`src/rtl/fifo_push_arbiter.sv`:
```
// -----------------------------------------------------------------------------
// fifo_push_arbiter
//
// Round-robin arbiter that shares the single write port of the router FIFO
// among NREQ requesters. A granted owner keeps the port for a packet burst
// until it flags its last word, reaches MAXBURST accepted words, or drops its
// request. At most one push bit is ever high, and every non-pushing lane of
// dout is driven to zero, so the FIFO can OR-combine push/din safely.
//
// Optional build macro: FIFO_PUSH_ARB_STATS_EN
//   defined     -> stall_cnt counts owner cycles lost to fifo_full (saturating)
//   not defined -> stall_cnt is tied to zero and no counter flops exist
// -----------------------------------------------------------------------------
module fifo_push_arbiter #(
   parameter int NREQ     = 8,
   parameter int DW       = 32,
   parameter int MAXBURST = 4
) (
   input  logic                 clk,
   input  logic                 resetn,
   input  logic [NREQ-1:0]      req,
   input  logic [NREQ-1:0]      last,
   input  logic [NREQ*DW-1:0]   din,
   input  logic                 fifo_full,
   output logic [NREQ-1:0]      gnt,
   output logic [NREQ-1:0]      push,
   output logic [NREQ*DW-1:0]   dout,
   output logic [15:0]          stall_cnt
);

   localparam int IW = $clog2(NREQ);

   typedef enum logic {
      ST_IDLE = 1'b0,
      ST_OWN  = 1'b1
   } state_t;

   // Registered arbitration state
   state_t            r_state;
   logic [IW-1:0]     r_owner;
   logic [IW-1:0]     r_ptr;
   logic [3:0]        r_beat_cnt;
   logic [NREQ-1:0]   r_gnt;

   // Combinational decode of the current cycle
   logic              w_own;
   logic              w_owner_req;
   logic              w_owner_last;
   logic              w_accept;
   logic              w_burst_end;
   logic              w_release;
   logic [IW-1:0]     w_next_ptr;
   logic [NREQ-1:0]   w_owner_dec;
   logic [NREQ-1:0]   w_mask;
   logic [NREQ-1:0]   w_search_req;
   logic [IW-1:0]     w_search_ptr;
   logic              w_pick_found;
   logic [IW-1:0]     w_pick_idx;
   logic [IW-1:0]     w_scan_idx;
   logic [NREQ-1:0]   w_pick_dec;

   assign w_own        = (r_state == ST_OWN);
   assign w_owner_req  = req[r_owner];
   assign w_owner_last = last[r_owner];

   // A word moves only when the owner presents one and the FIFO has room.
   assign w_accept     = w_own & w_owner_req & ~fifo_full;
   assign w_burst_end  = (r_beat_cnt == 4'(MAXBURST - 1));

   // Last-word and burst-limit releases need an accept, so a full FIFO holds
   // the grant; a withdrawn request releases regardless of fifo_full.
   assign w_release    = w_own & ((w_accept & (w_owner_last | w_burst_end)) | ~w_owner_req);

   assign w_next_ptr   = r_owner + IW'(1);

   // The owner whose packet just ended is removed from the re-pick so its
   // still-high req does not win the port back in the same cycle. After a
   // burst-limit release it stays eligible, but since the scan starts at
   // owner+1 it is only chosen when nobody else is requesting.
   assign w_mask       = (w_accept & w_owner_last) ? w_owner_dec : '0;
   assign w_search_req = req & ~w_mask;
   assign w_search_ptr = w_own ? w_next_ptr : r_ptr;

   // Per-lane decode and output gating
   for (genvar gi = 0; gi < NREQ; gi++) begin : g_lane
      assign w_owner_dec[gi]        = (r_owner == IW'(gi));
      assign w_pick_dec[gi]         = (w_pick_idx == IW'(gi));
      assign push[gi]               = w_accept & r_gnt[gi];
      assign dout[gi*DW +: DW]      = (w_accept & r_gnt[gi]) ? din[gi*DW +: DW] : '0;
   end

   assign gnt = r_gnt;

   // Round-robin pick: first requester at search_ptr, search_ptr+1, ... (mod NREQ).
   // Scanned from the farthest offset down so the nearest hit is written last.
   always_comb begin
      w_pick_found = 1'b0;
      w_pick_idx   = '0;
      w_scan_idx   = '0;
      for (int k = NREQ - 1; k >= 0; k--) begin
         w_scan_idx = w_search_ptr + IW'(k);
         if (w_search_req[w_scan_idx]) begin
            w_pick_found = 1'b1;
            w_pick_idx   = w_scan_idx;
         end
      end
   end

   // Arbitration FSM: grant, owner, search pointer and beat counter.
   always_ff @(posedge clk or negedge resetn) begin
      if (!resetn) begin
         r_state    <= ST_IDLE;
         r_owner    <= '0;
         r_ptr      <= '0;
         r_beat_cnt <= '0;
         r_gnt      <= '0;
      end else begin
         case (r_state)
            ST_IDLE: begin
               if (w_pick_found) begin
                  r_state    <= ST_OWN;
                  r_owner    <= w_pick_idx;
                  r_beat_cnt <= '0;
                  r_gnt      <= w_pick_dec;
               end
            end
            ST_OWN: begin
               if (w_release) begin
                  r_ptr <= w_next_ptr;
                  if (w_pick_found) begin
                     // Hand over directly, no idle bubble between owners.
                     r_owner    <= w_pick_idx;
                     r_beat_cnt <= '0;
                     r_gnt      <= w_pick_dec;
                  end else begin
                     r_state    <= ST_IDLE;
                     r_beat_cnt <= '0;
                     r_gnt      <= '0;
                  end
               end else if (w_accept) begin
                  r_beat_cnt <= r_beat_cnt + 4'd1;
               end
            end
            default: begin
               r_state <= ST_IDLE;
               r_gnt   <= '0;
            end
         endcase
      end
   end

`ifdef FIFO_PUSH_ARB_STATS_EN
   logic [15:0] r_stall_cnt;
   logic        w_stall;

   assign w_stall = w_own & w_owner_req & fifo_full;

   // Saturating count of cycles where the owner had a word but the FIFO was full.
   always_ff @(posedge clk or negedge resetn) begin
      if (!resetn) begin
         r_stall_cnt <= '0;
      end else if (w_stall && (r_stall_cnt != 16'hFFFF)) begin
         r_stall_cnt <= r_stall_cnt + 16'd1;
      end
   end

   assign stall_cnt = r_stall_cnt;
`else
   assign stall_cnt = '0;
`endif

endmodule

```
`config.mk`:
```
export PLATFORM = asap7
export DESIGN_NAME = fifo_push_arbiter
export DESIGN_NICKNAME = d
export VERILOG_FILES = /design/src/rtl/fifo_push_arbiter.sv
export SDC_FILE = /design/constraint.sdc
export NUM_CORES = 1
export LEC_CHECK = 0
export BUFFER_PORTS_ARGS = -buffer_cell BUFx3_ASAP7_75t_R
export CAP_MARGIN = 40
export CORE_AREA = 1 1 18.3 18.5
export CORNER = WC
export DETAILED_ROUTE_END_ITERATION = 16
export DIE_AREA = 0 0 19.3 19.5
export SLEW_MARGIN = 20
export SYNTH_ARGS = -nofsm -noshare
export SYNTH_HDL_FRONTEND = slang
export SYNTH_SLANG_ARGS = --single-unit
export TNS_END_PERCENT = 100
```
`constraint.sdc`:
```
# times in ps, capacitances in fF
create_clock -name clk -period 1000 [get_ports clk]
set_input_delay 0 -clock clk [delete_from_list [all_inputs] [get_ports clk]]
set_output_delay 0 -clock clk [all_outputs]
set_load 2 [all_outputs]
```
==> flow_summary.toml, run 1 <==
[outcome]
status = "finished clean"

[timing]
setup_violations = 0
fin_worst_skew_ps = 5.82
fin_crit_ps = 884
relSlewSlack = 0.265
tightestPinTransition_ps = 235
max_freq_mhz = 1130
fin_crit_sh = 0.884
setup_tns_ps = 0
hold_viol = 0
slew_violations = 0
rsz0062_at_grt = "no"

[route]
routed_wl_um = 4210
final_antenna_net_count = 0
drt_iter0_drc = 304
vias = 9013
avgRoutedWirePerCell_um = 3.34
wl_m4_um = 829
drt_pass1_iterations = 4
vias_per_cell = 7.15
drc_errors = 0
wl_m2_um = 1430
wl_m3_um = 1450

[finish]
layout-drive-gt1-share = 0.586
area_delta_synth_final_pct = 75.8
design_area_um2 = 112
diodes = 0
fillCellCount = 1586
layout.nets = 1408

[die]
fp-row-count = 64
core_area_um2 = 298
ios = 563
initial_core_util = 0.214
dieArea_um2 = 376
die_h_um = 19.5
die_x_um = 19.3

[setup_path]
slowest_stage = "DFFASRHQNx1"
end_kind = "primary output"
r2r_cells = 14
crit_chain = "BUFx3 -> BUFx3 -> NAND2x1 -> OA211x2 -> AOI221x1 -> AND3x1 -> BUFx5 -> BUFx5 -> BUFx16f -> BUFx16f -> AND3x1 -> BUFx3"
path_common_cell = "BUFx3"
cp_top_family = "buffers and inverters"
crit_cells = 12
rrSetupSlack_ps = 127
crit_path_max_fanout = 96
worst_path_largest_cell_delay_ps = 125
crit_type = "reg -> out"
critPathRequiredTime_ps = 1000
critPathBufInv = 7
crit_arrival_ps = 884
cp-start-kind = "flop"

[place]
io_buffers = 546
gp_congestion = 0.678
postPlaceCellArea_um2 = 110
dp_hpwl_um = 3540

[clocking]
cts_tree = "built"
cts-root-buf = "BUFx4"
cts_resized = 0
cts.sinks = 19
clk_pin_slew_worst_paths_ps = 37
cts-htree-levels = 1
cts_buffer_depth = 2
clk_latency_ps = 76
cts_buffers = 3

[pwr]
p_per_area_nw_per_um2 = 5230
p_leak_uw = 1.94
peakVddDrop_mv = 2.29

[synthesis]
synth_cell_type_count = 41
synth-compound-area-share = 0.225
synth_comb_area_leader = "simple AND/OR/NAND/NOR gates"
synth-xor-area-share = 0.0254
synthCells = 625
synth_top_area_frac = 0.362
async_flop_share = 1.00
yosysSeqAreaShare = 0.113
synth_area_leaders = "AND3x1 (36%), DFFASRHQNx1 (11%), BUFx2 (9.8%)"
synth_largest_area_cell = "AND3x1"
synth-simple-area-share = 0.502
synth_area_per_cell_um2 = 0.102
syn-cell-area_um2 = 63.7
ys_warn_count = 1
yosys.area_share.adder = 0
synthFlopType = "DFFASRHQNx1"
synth-seq-cells = 19

[global_route]
grt_max_degree = 110
grt.total_usage = 0.126
grt_pass1_wl_um = 5610
grt.overflow.total = 0
first_global_vias = 8011

[job]
cap_violations = 0

[worst_hold_path]
hold_class = "in -> async"
==> tightest hold or removal path: stages <==
cell and delay, ps:
BUFx2 19, BUFx2 23, BUFx3 22, BUFx2 68
==> where the power goes <==
part           total (uW)  switching [uW]  internal [uW]  leakage (uW)
Sequential           33.9            7.33           26.5        0.0418
Clock                10.7            6.02           4.65       0.00636
Combinational         542             303            237          1.89
==> final timing paths <==
check	endpoint	start
min	r_owner[1]$_DFFE_PN0P_	resetn
min reg2reg	gnt[0]$_DFFE_PN0P_	gnt[0]$_DFFE_PN0P_
max reg2reg	gnt[7]$_DFFE_PN0P_	r_owner[1]$_DFFE_PN0P_
max	dout[219]	r_owner[1]$_DFFE_PN0P_
max in group asynchronous	r_ptr[1]$_DFFE_PN0P_	resetn
min in group clk	r_beat_cnt[0]$_DFFE_PN0P_	fifo_full
==> Yosys cell counts, drive strengths merged (5+ instances only) <==
| cell type | n |
|---|---|
| AND3 | 264 |
| BUF | 92 |
| AND2 | 38 |
| INV | 31 |
| NAND2 | 26 |
| AO21 | 23 |
| DFFASRHQN | 19 |
| OA21 | 14 |
| OA211 | 13 |
| AO32 | 12 |
| AOI21 | 11 |
| NOR2 | 9 |
| OAI21 | 9 |
| OR3 | 9 |
| XNOR2 | 8 |
| AOI211 | 6 |
| AO221 | 5 |
| AOI221 | 5 |
==> cells in the final DEF (no fill, tap or decap), drive strengths merged, types with 12 or more instances in the layout <==
| cell type | instances |
|---|---|
| OA211 | 13 |
| OA21 | 14 |
| TIEHI | 19 |
| NAND2 | 26 |
| TIELO | 16 |
| INV | 32 |
| AO32 | 12 |
| DFFASRHQN | 19 |
| AND2 | 38 |
| BUF | 565 |
| AND3 | 264 |
| AO21 | 23 |
==> final cells by class <==
type | count | area [um^2] | share of cell area
clock inverters | 1 | 0.0875 | 0.000780
flip-flops and latches | 19 | 7.20 | 0.0643
tie cells | 35 | 1.53 | 0.0137
clock buffers | 3 | 0.306 | 0.00273
multi-input cells | 481 | 47.9 | 0.428
inverters | 31 | 1.47 | 0.0131
repair buffers | 562 | 49.8 | 0.444
well taps | 128 | 3.73 | 0.0333
==> routing by layer <==
| metal | vias to the layer above | track usage | share of wire |
|---|---|---|---|
| M7 | - | 0 | 0 |
| M6 | 0 | 0 | 0 |
| M5 | 0 | 0.0822 | 0.12 |
| M4 | 357 | 0.112 | 0.20 |
| M3 | 996 | 0.182 | 0.34 |
| M2 | 4454 | 0.261 | 0.34 |
| M1 | 3206 | - | - |
==> timing repair <==
action	4_1_cts	5_1_grt
setup buffers	0	0
hold endpoints to repair	19	0
setup endpoints to repair	0	0
hold buffers	3	0
==> state kept, by name (all words and copies together) (netlist names) <==
register,flops
gnt,8
r_beat_cnt,4
r_owner,3
r_ptr,3
r_state,1
==> stage by stage <==
stage / total power [uW] / util / setup WS (ps) / hold slack (ps) / instances
final: 587 / 0.377 / 116 / 3.14 / 1260
after CTS: 576 / 0.372 / 117 / 5.46 / 1254
after global routing: 613 / 0.377 / 88.6 / 6.33 / 1260
after detailed placement: 564 / 0.370 / 155 / 16.5 / 1247
after global placement: 562 / 0.370 / 160 / 16.2 / 1247
after floorplan: 497 / - / 256 / -28.2 / 658
==> cells by family (layout without fill, tap and decap cells) <==
logic type	Yosys count	count (layout)
DFF	19	19
buffers and inverters	123	597
AOI/OAI and AO/OA	113	113
xor gates and xnor gates	10	10
other	2	35
and+or+nand+nor	358	358
Note: power is estimated with default switching activity, not from simulation.
==> run 2, diff against run 1 <==
==> constraint.sdc (replaced) <==
# times in ps, capacitances in fF
create_clock -name clk -period 850 [get_ports clk]
set_input_delay 0 -clock clk [delete_from_list [all_inputs] [get_ports clk]]
set_output_delay 0 -clock clk [all_outputs]
set_load 2 [all_outputs]
==> run 2 against run 1 <==
  * Final cell count is 0.16% lower
  * First-iteration DRC count shrank 16%
  * Flip-flop and latch count stayed put
  * Clock power rose by 42%
  * Non-clock buffer count down 2
  * Critical path depth fell by 4
  * Critical path type unchanged
  * Sequential share of layout area barely moved
  * Combinational power grew 17%
  * Clock skew fell by 1.0 ps
==> flow_summary.toml, run 2 (synthesized netlist as in run 1, its figures left out) <==
[timing]
whs_ps = 4.25
tightestPinTransition_ps = 226
rsz0062_at_grt = "no"
relSlewSlack = 0.295
setup_tns_ps = 0
max_freq_mhz = 1200
fin_worst_skew_ps = 4.77
setup_violations = 0
fin_crit_sh = 0.983
fin_crit_ps = 835
layout_setup_ws_ps = 14.7
slew_violations = 0
hold_viol = 0

[global_route]
grt_pass1_wl_um = 5600
grt.total_usage = 0.125
grt_max_degree = 100
grt.overflow.total = 0
first_global_vias = 7950

[clocking]
cts_buffers = 3
cts_buffer_depth = 2
cts_tree = "built"
clk_pin_slew_worst_paths_ps = 32
clk_latency_ps = 74
cts-root-buf = "BUFx4"
cts-htree-levels = 1
cts.sinks = 19

[route]
vias_per_cell = 7.18
final_antenna_net_count = 0
avgRoutedWirePerCell_um = 3.33
drt_pass1_iterations = 4
vias = 9030
drt_iter0_drc = 255
routed_wl_um = 4190
drc_errors = 0

[finish]
layout-drive-gt1-share = 0.585
area_delta_synth_final_pct = 74.7
design_area_um2 = 111
diodes = 0
largest_register_ffs = 8
utilization = 0.374
layout.nets = 1406
layout_common_cells = "BUFx3 (548), AND3x1 (264), AND2x2 (37)"
final_common_cell = "BUFx3"

[die]
fp-row-count = 64
initial_core_util = 0.214
core_area_um2 = 298
dieArea_um2 = 376
ios = 563
die_x_um = 19.3
die_h_um = 19.5

[setup_path]
crit_arrival_ps = 835
end_kind = "primary output"
cp-start-kind = "flop"
crit_type = "reg -> out"
crit_path_max_fanout = 99
critPathRequiredTime_ps = 850
r2r-end = "r_beat_cnt[2]$_DFFE_PN0P_"
timing.rr.start = "r_owner[0]$_DFFE_PN0P_"
rrSetupSlack_ps = 46
r2r_cells = 12

[place]
pre_cts_ws_ps = 52.9
gp_congestion = 0.691
io_buffers = 546
dp_hpwl_um = 3560
postPlaceCellArea_um2 = 111

[worst_hold_path]
hold_class = "in -> async"

[outcome]
status = "finished clean"

[pwr]
p_per_area_nw_per_um2 = 6180
peakVddDrop_mv = 2.97
p_leak_uw = 1.91

[job]
cap_violations = 0
[run 2: cell types whose count changed in the layout (fill, tap and decap cells not counted), sizes merged]
cell	before	now
BUF	565	564
INV	32	31
[run 2: worst max-delay path by stage]
stage / startpoint / to / slack, ps / cells after the start
global route: r_owner[0]$_DFFE_PN0P_ / dout[237] / 8 / 8
CTS: r_owner[0]$_DFFE_PN0P_ / dout[237] / 38 / 8
detailed placement: r_owner[0]$_DFFE_PN0P_ / r_beat_cnt[2]$_DFFE_PN0P_ / 53 / 12
finish: r_owner[0]$_DFFE_PN0P_ / dout[237] / 15 / 8
floorplan: r_owner[0]$_DFFE_PN0P_ / gnt[1]$_DFFE_PN0P_ / 106 / 15
global placement: r_owner[0]$_DFFE_PN0P_ / r_beat_cnt[2]$_DFFE_PN0P_ / 64 / 12
[run 2: metal layers]
layer / wire length (um) / track usage
M4: 785 / 0.101
M2: 1440 / 0.265
M3: 1480 / 0.186
M6: 0 / 0
M5: 493 / 0.0816
M7: 0 / 0
[run 2: worst max-delay path: stages, from the launching register on]
cell	delay, ps
DFFASRHQNx1	153
AND2x4	55
OA211x2	56
AOI221x1	46
AND3x1	58
BUFx5	75
BUFx6f	121
AND3x1	75
BUFx3	39
[run 2: area by class of cell]
cell class | instances | area, um^2
Fill cell | 1580 | 186
Timing Repair Buffer | 560 | 49.0
Multi-Input combinational cell | 481 | 47.9
Sequential cell | 19 | 7.20
Tap cell | 128 | 3.73
Tie cell | 35 | 1.53
Inverter | 31 | 1.47
Clock buffer | 4 | 0.510
[run 2: report_power, final]
part           switching [uW]  internal (uW)
clock network            6.40           8.83
registers                6.27           31.2
logic                     361            273
[run 2: repair_timing]
item | CTS | global route
endpoints found under the setup margin | 0 | 39
setup buffers | 0 | 0
resized for setup | 0 | 1
hold buffers | 3 | 0
hold endpoints to repair | 19 | 0
[run 2: through the flow]
step	cells	power (uW)
floorplan	658	585
global placement	1251	666
detailed placement	1251	668
CTS	1258	684
global route	1258	717
finish	1258	689
==> run 3, diff against run 2 <==
--- a/config.mk
+++ b/config.mk
@@ -5,12 +5,13 @@
 export SDC_FILE = /design/constraint.sdc
 export NUM_CORES = 1
 export LEC_CHECK = 0
-export BUFFER_PORTS_ARGS = -buffer_cell BUFx3_ASAP7_75t_R
-export CAP_MARGIN = 40
-export CORE_AREA = 1 1 18.3 18.5
+export CAP_MARGIN = 20
+export CORE_AREA = 1 1 18.2 18.4
 export CORNER = WC
 export DETAILED_ROUTE_END_ITERATION = 16
-export DIE_AREA = 0 0 19.3 19.5
+export DIE_AREA = 0 0 19.2 19.4
+export DONT_BUFFER_PORTS = 1
+export REMOVE_ABC_BUFFERS = 1
 export SLEW_MARGIN = 20
 export SYNTH_ARGS = -nofsm -noshare
 export SYNTH_HDL_FRONTEND = slang
==> run 3 against run 2 <==
  * Combinational power fell by 10%
  * Final cell count fell by 43%
  * Via count fell by 28%
  * Fmax rose by 1.5%
  * Critical endpoint is now dout[98]
  * Largest cell class is now multi-input gates
  * Largest power group unchanged
==> flow_summary.toml, run 3 (synthesized netlist as in run 1, its figures left out) <==
[die]
fp-row-count = 64
die_x_um = 19.2
dieArea_um2 = 372
ios = 563
die_h_um = 19.4
core_area_um2 = 297
initial_core_util = 0.215

[finish]
largest_register_ffs = 8
layout_common_cells = "AND3x1 (264), AND2x2 (37), NAND2x1 (26)"
fillCellCount = 1229
final_common_cell = "AND3x1"
area_delta_synth_final_pct = -0.366
seq_area_um2 = 7.20
layout.nets = 859
multiInputGateArea_um2 = 47.9
layout-drive-gt1-share = 0.197
diodes = 0

[timing]
slew_violations = 0
fin_crit_sh = 0.968
setup_violations = 0
tightestPinTransition_ps = 299
fin_crit_ps = 823
relSlewSlack = 0.0658
rsz0062_at_grt = "no"
max_freq_mhz = 1220
hold_viol = 0
fin_worst_skew_ps = 4.86
setup_tns_ps = 0

[route]
avgRoutedWirePerCell_um = 4.11
drc_errors = 0
wl_m2_um = 733
wl_m3_um = 1060
final_antenna_net_count = 0
drt_iter0_drc = 117
vias = 6478
wl_m4_um = 709
vias_per_cell = 9.11
drt_pass1_iterations = 4
routed_wl_um = 2930

[setup_path]
critPathRequiredTime_ps = 850
crit_type = "reg -> out"
r2r_cells = 12
crit_path_max_fanout = 92
cp-start-kind = "flop"
end_kind = "primary output"
crit_arrival_ps = 823

[clocking]
clk_pin_slew_worst_paths_ps = 34
cts.hold.buffers_added = 5
cts-htree-levels = 1
cts_setup_buffers = 0
clk_latency_ps = 75
cts_buffer_depth = 2
cts_buffers = 3
cts.sinks = 19
cts_resized = 0
cts-root-buf = "BUFx4"
cts_tree = "built"

[pwr]
power_frac_clock = 0.024
net-switching-power_uw = 357
swShare = 0.569
p_int_uw = 269
p_per_area_nw_per_um2 = 9860
power.total_uw = 626
combPwrFrac = 0.913
peakVddDrop_mv = 3.20
p_leak_uw = 0.650
power.share.sequential = 0.063

[global_route]
grt_pass1_wl_um = 3840
grt_max_degree = 126
grt.overflow.total = 0
first_global_vias = 5625
grt.total_usage = 0.0851

[outcome]
status = "finished clean"

[place]
dp_hpwl_um = 2530
io_buffers = 0
gp_congestion = 0.639

[worst_hold_path]
hold_class = "in -> async"

[job]
cap_violations = 0
-- run 3: layout make-up --
type                            count  area share
Timing Repair Buffer               13      0.0174
Clock buffer                        4     0.00803
Inverter                           31      0.0234
Tap cell                          128      0.0588
Sequential cell                    19       0.113
Multi-Input combinational cell    481       0.755
Tie cell                           35      0.0241
-- run 3: critical path: stages, from the launching register on --
cell	delay, ps
DFFASRHQNx1	150
AND2x4	57
OA211x2	56
AOI221x1	46
AND3x1	58
BUFx3	90
BUFx5	120
AND3x1	96
-- run 3: stage by stage --
stage	cells	utilization	setup slack [ps]	area [um^2]	hold slack, ps
2_1_floorplan	566	-	-967	58.0	-28.2
3_3_place_gp	702	0.211	58.5	62.6	-27.0
3_5_place_dp	702	0.211	49.2	62.6	-26.9
4_1_cts	711	0.214	49.7	63.5	10.6
5_1_grt	711	0.214	14.0	63.5	9.84
6_report	711	0.214	27.1	63.5	6.88
-- run 3: worst paths after layout --
kind	endpoint	from	slack [ps]
worst max-delay path	dout[98]	r_owner[2]$_DFFE_PN0P_	27
worst min-delay path	r_beat_cnt[3]$_DFFE_PN0P_	resetn	7
worst max register to register	gnt[5]$_DFFE_PN0P_	r_owner[2]$_DFFE_PN0P_	44
worst min register to register	r_ptr[0]$_DFFE_PN0P_	r_ptr[0]$_DFFE_PN0P_	106
max in group asynchronous	r_owner[0]$_DFFE_PN0P_	resetn	808
min in group clk	r_beat_cnt[0]$_DFFE_PN0P_	fifo_full	11
-- run 3: per-layer routing --
metal  track usage  vias to the layer above  share of wire
M2           0.129                     3158           0.25
M5          0.0646                       18           0.13
M3           0.135                      820           0.36
M7               0                        -              0
M1               -                     2108              -
M6          0.0114                       10          0.013
M4          0.0961                      364           0.24
-- run 3: power by group through the flow --
stage / sequential (uW) / combinational, uW / clock, uW
after floorplan: 41.3 / 479 / 0
after global placement: 39.7 / 563 / 0
after detailed placement: 39.7 / 565 / 0
after CTS: 39.2 / 567 / 15.3
after global routing: 39.8 / 597 / 16.0
final: 39.3 / 571 / 15.3
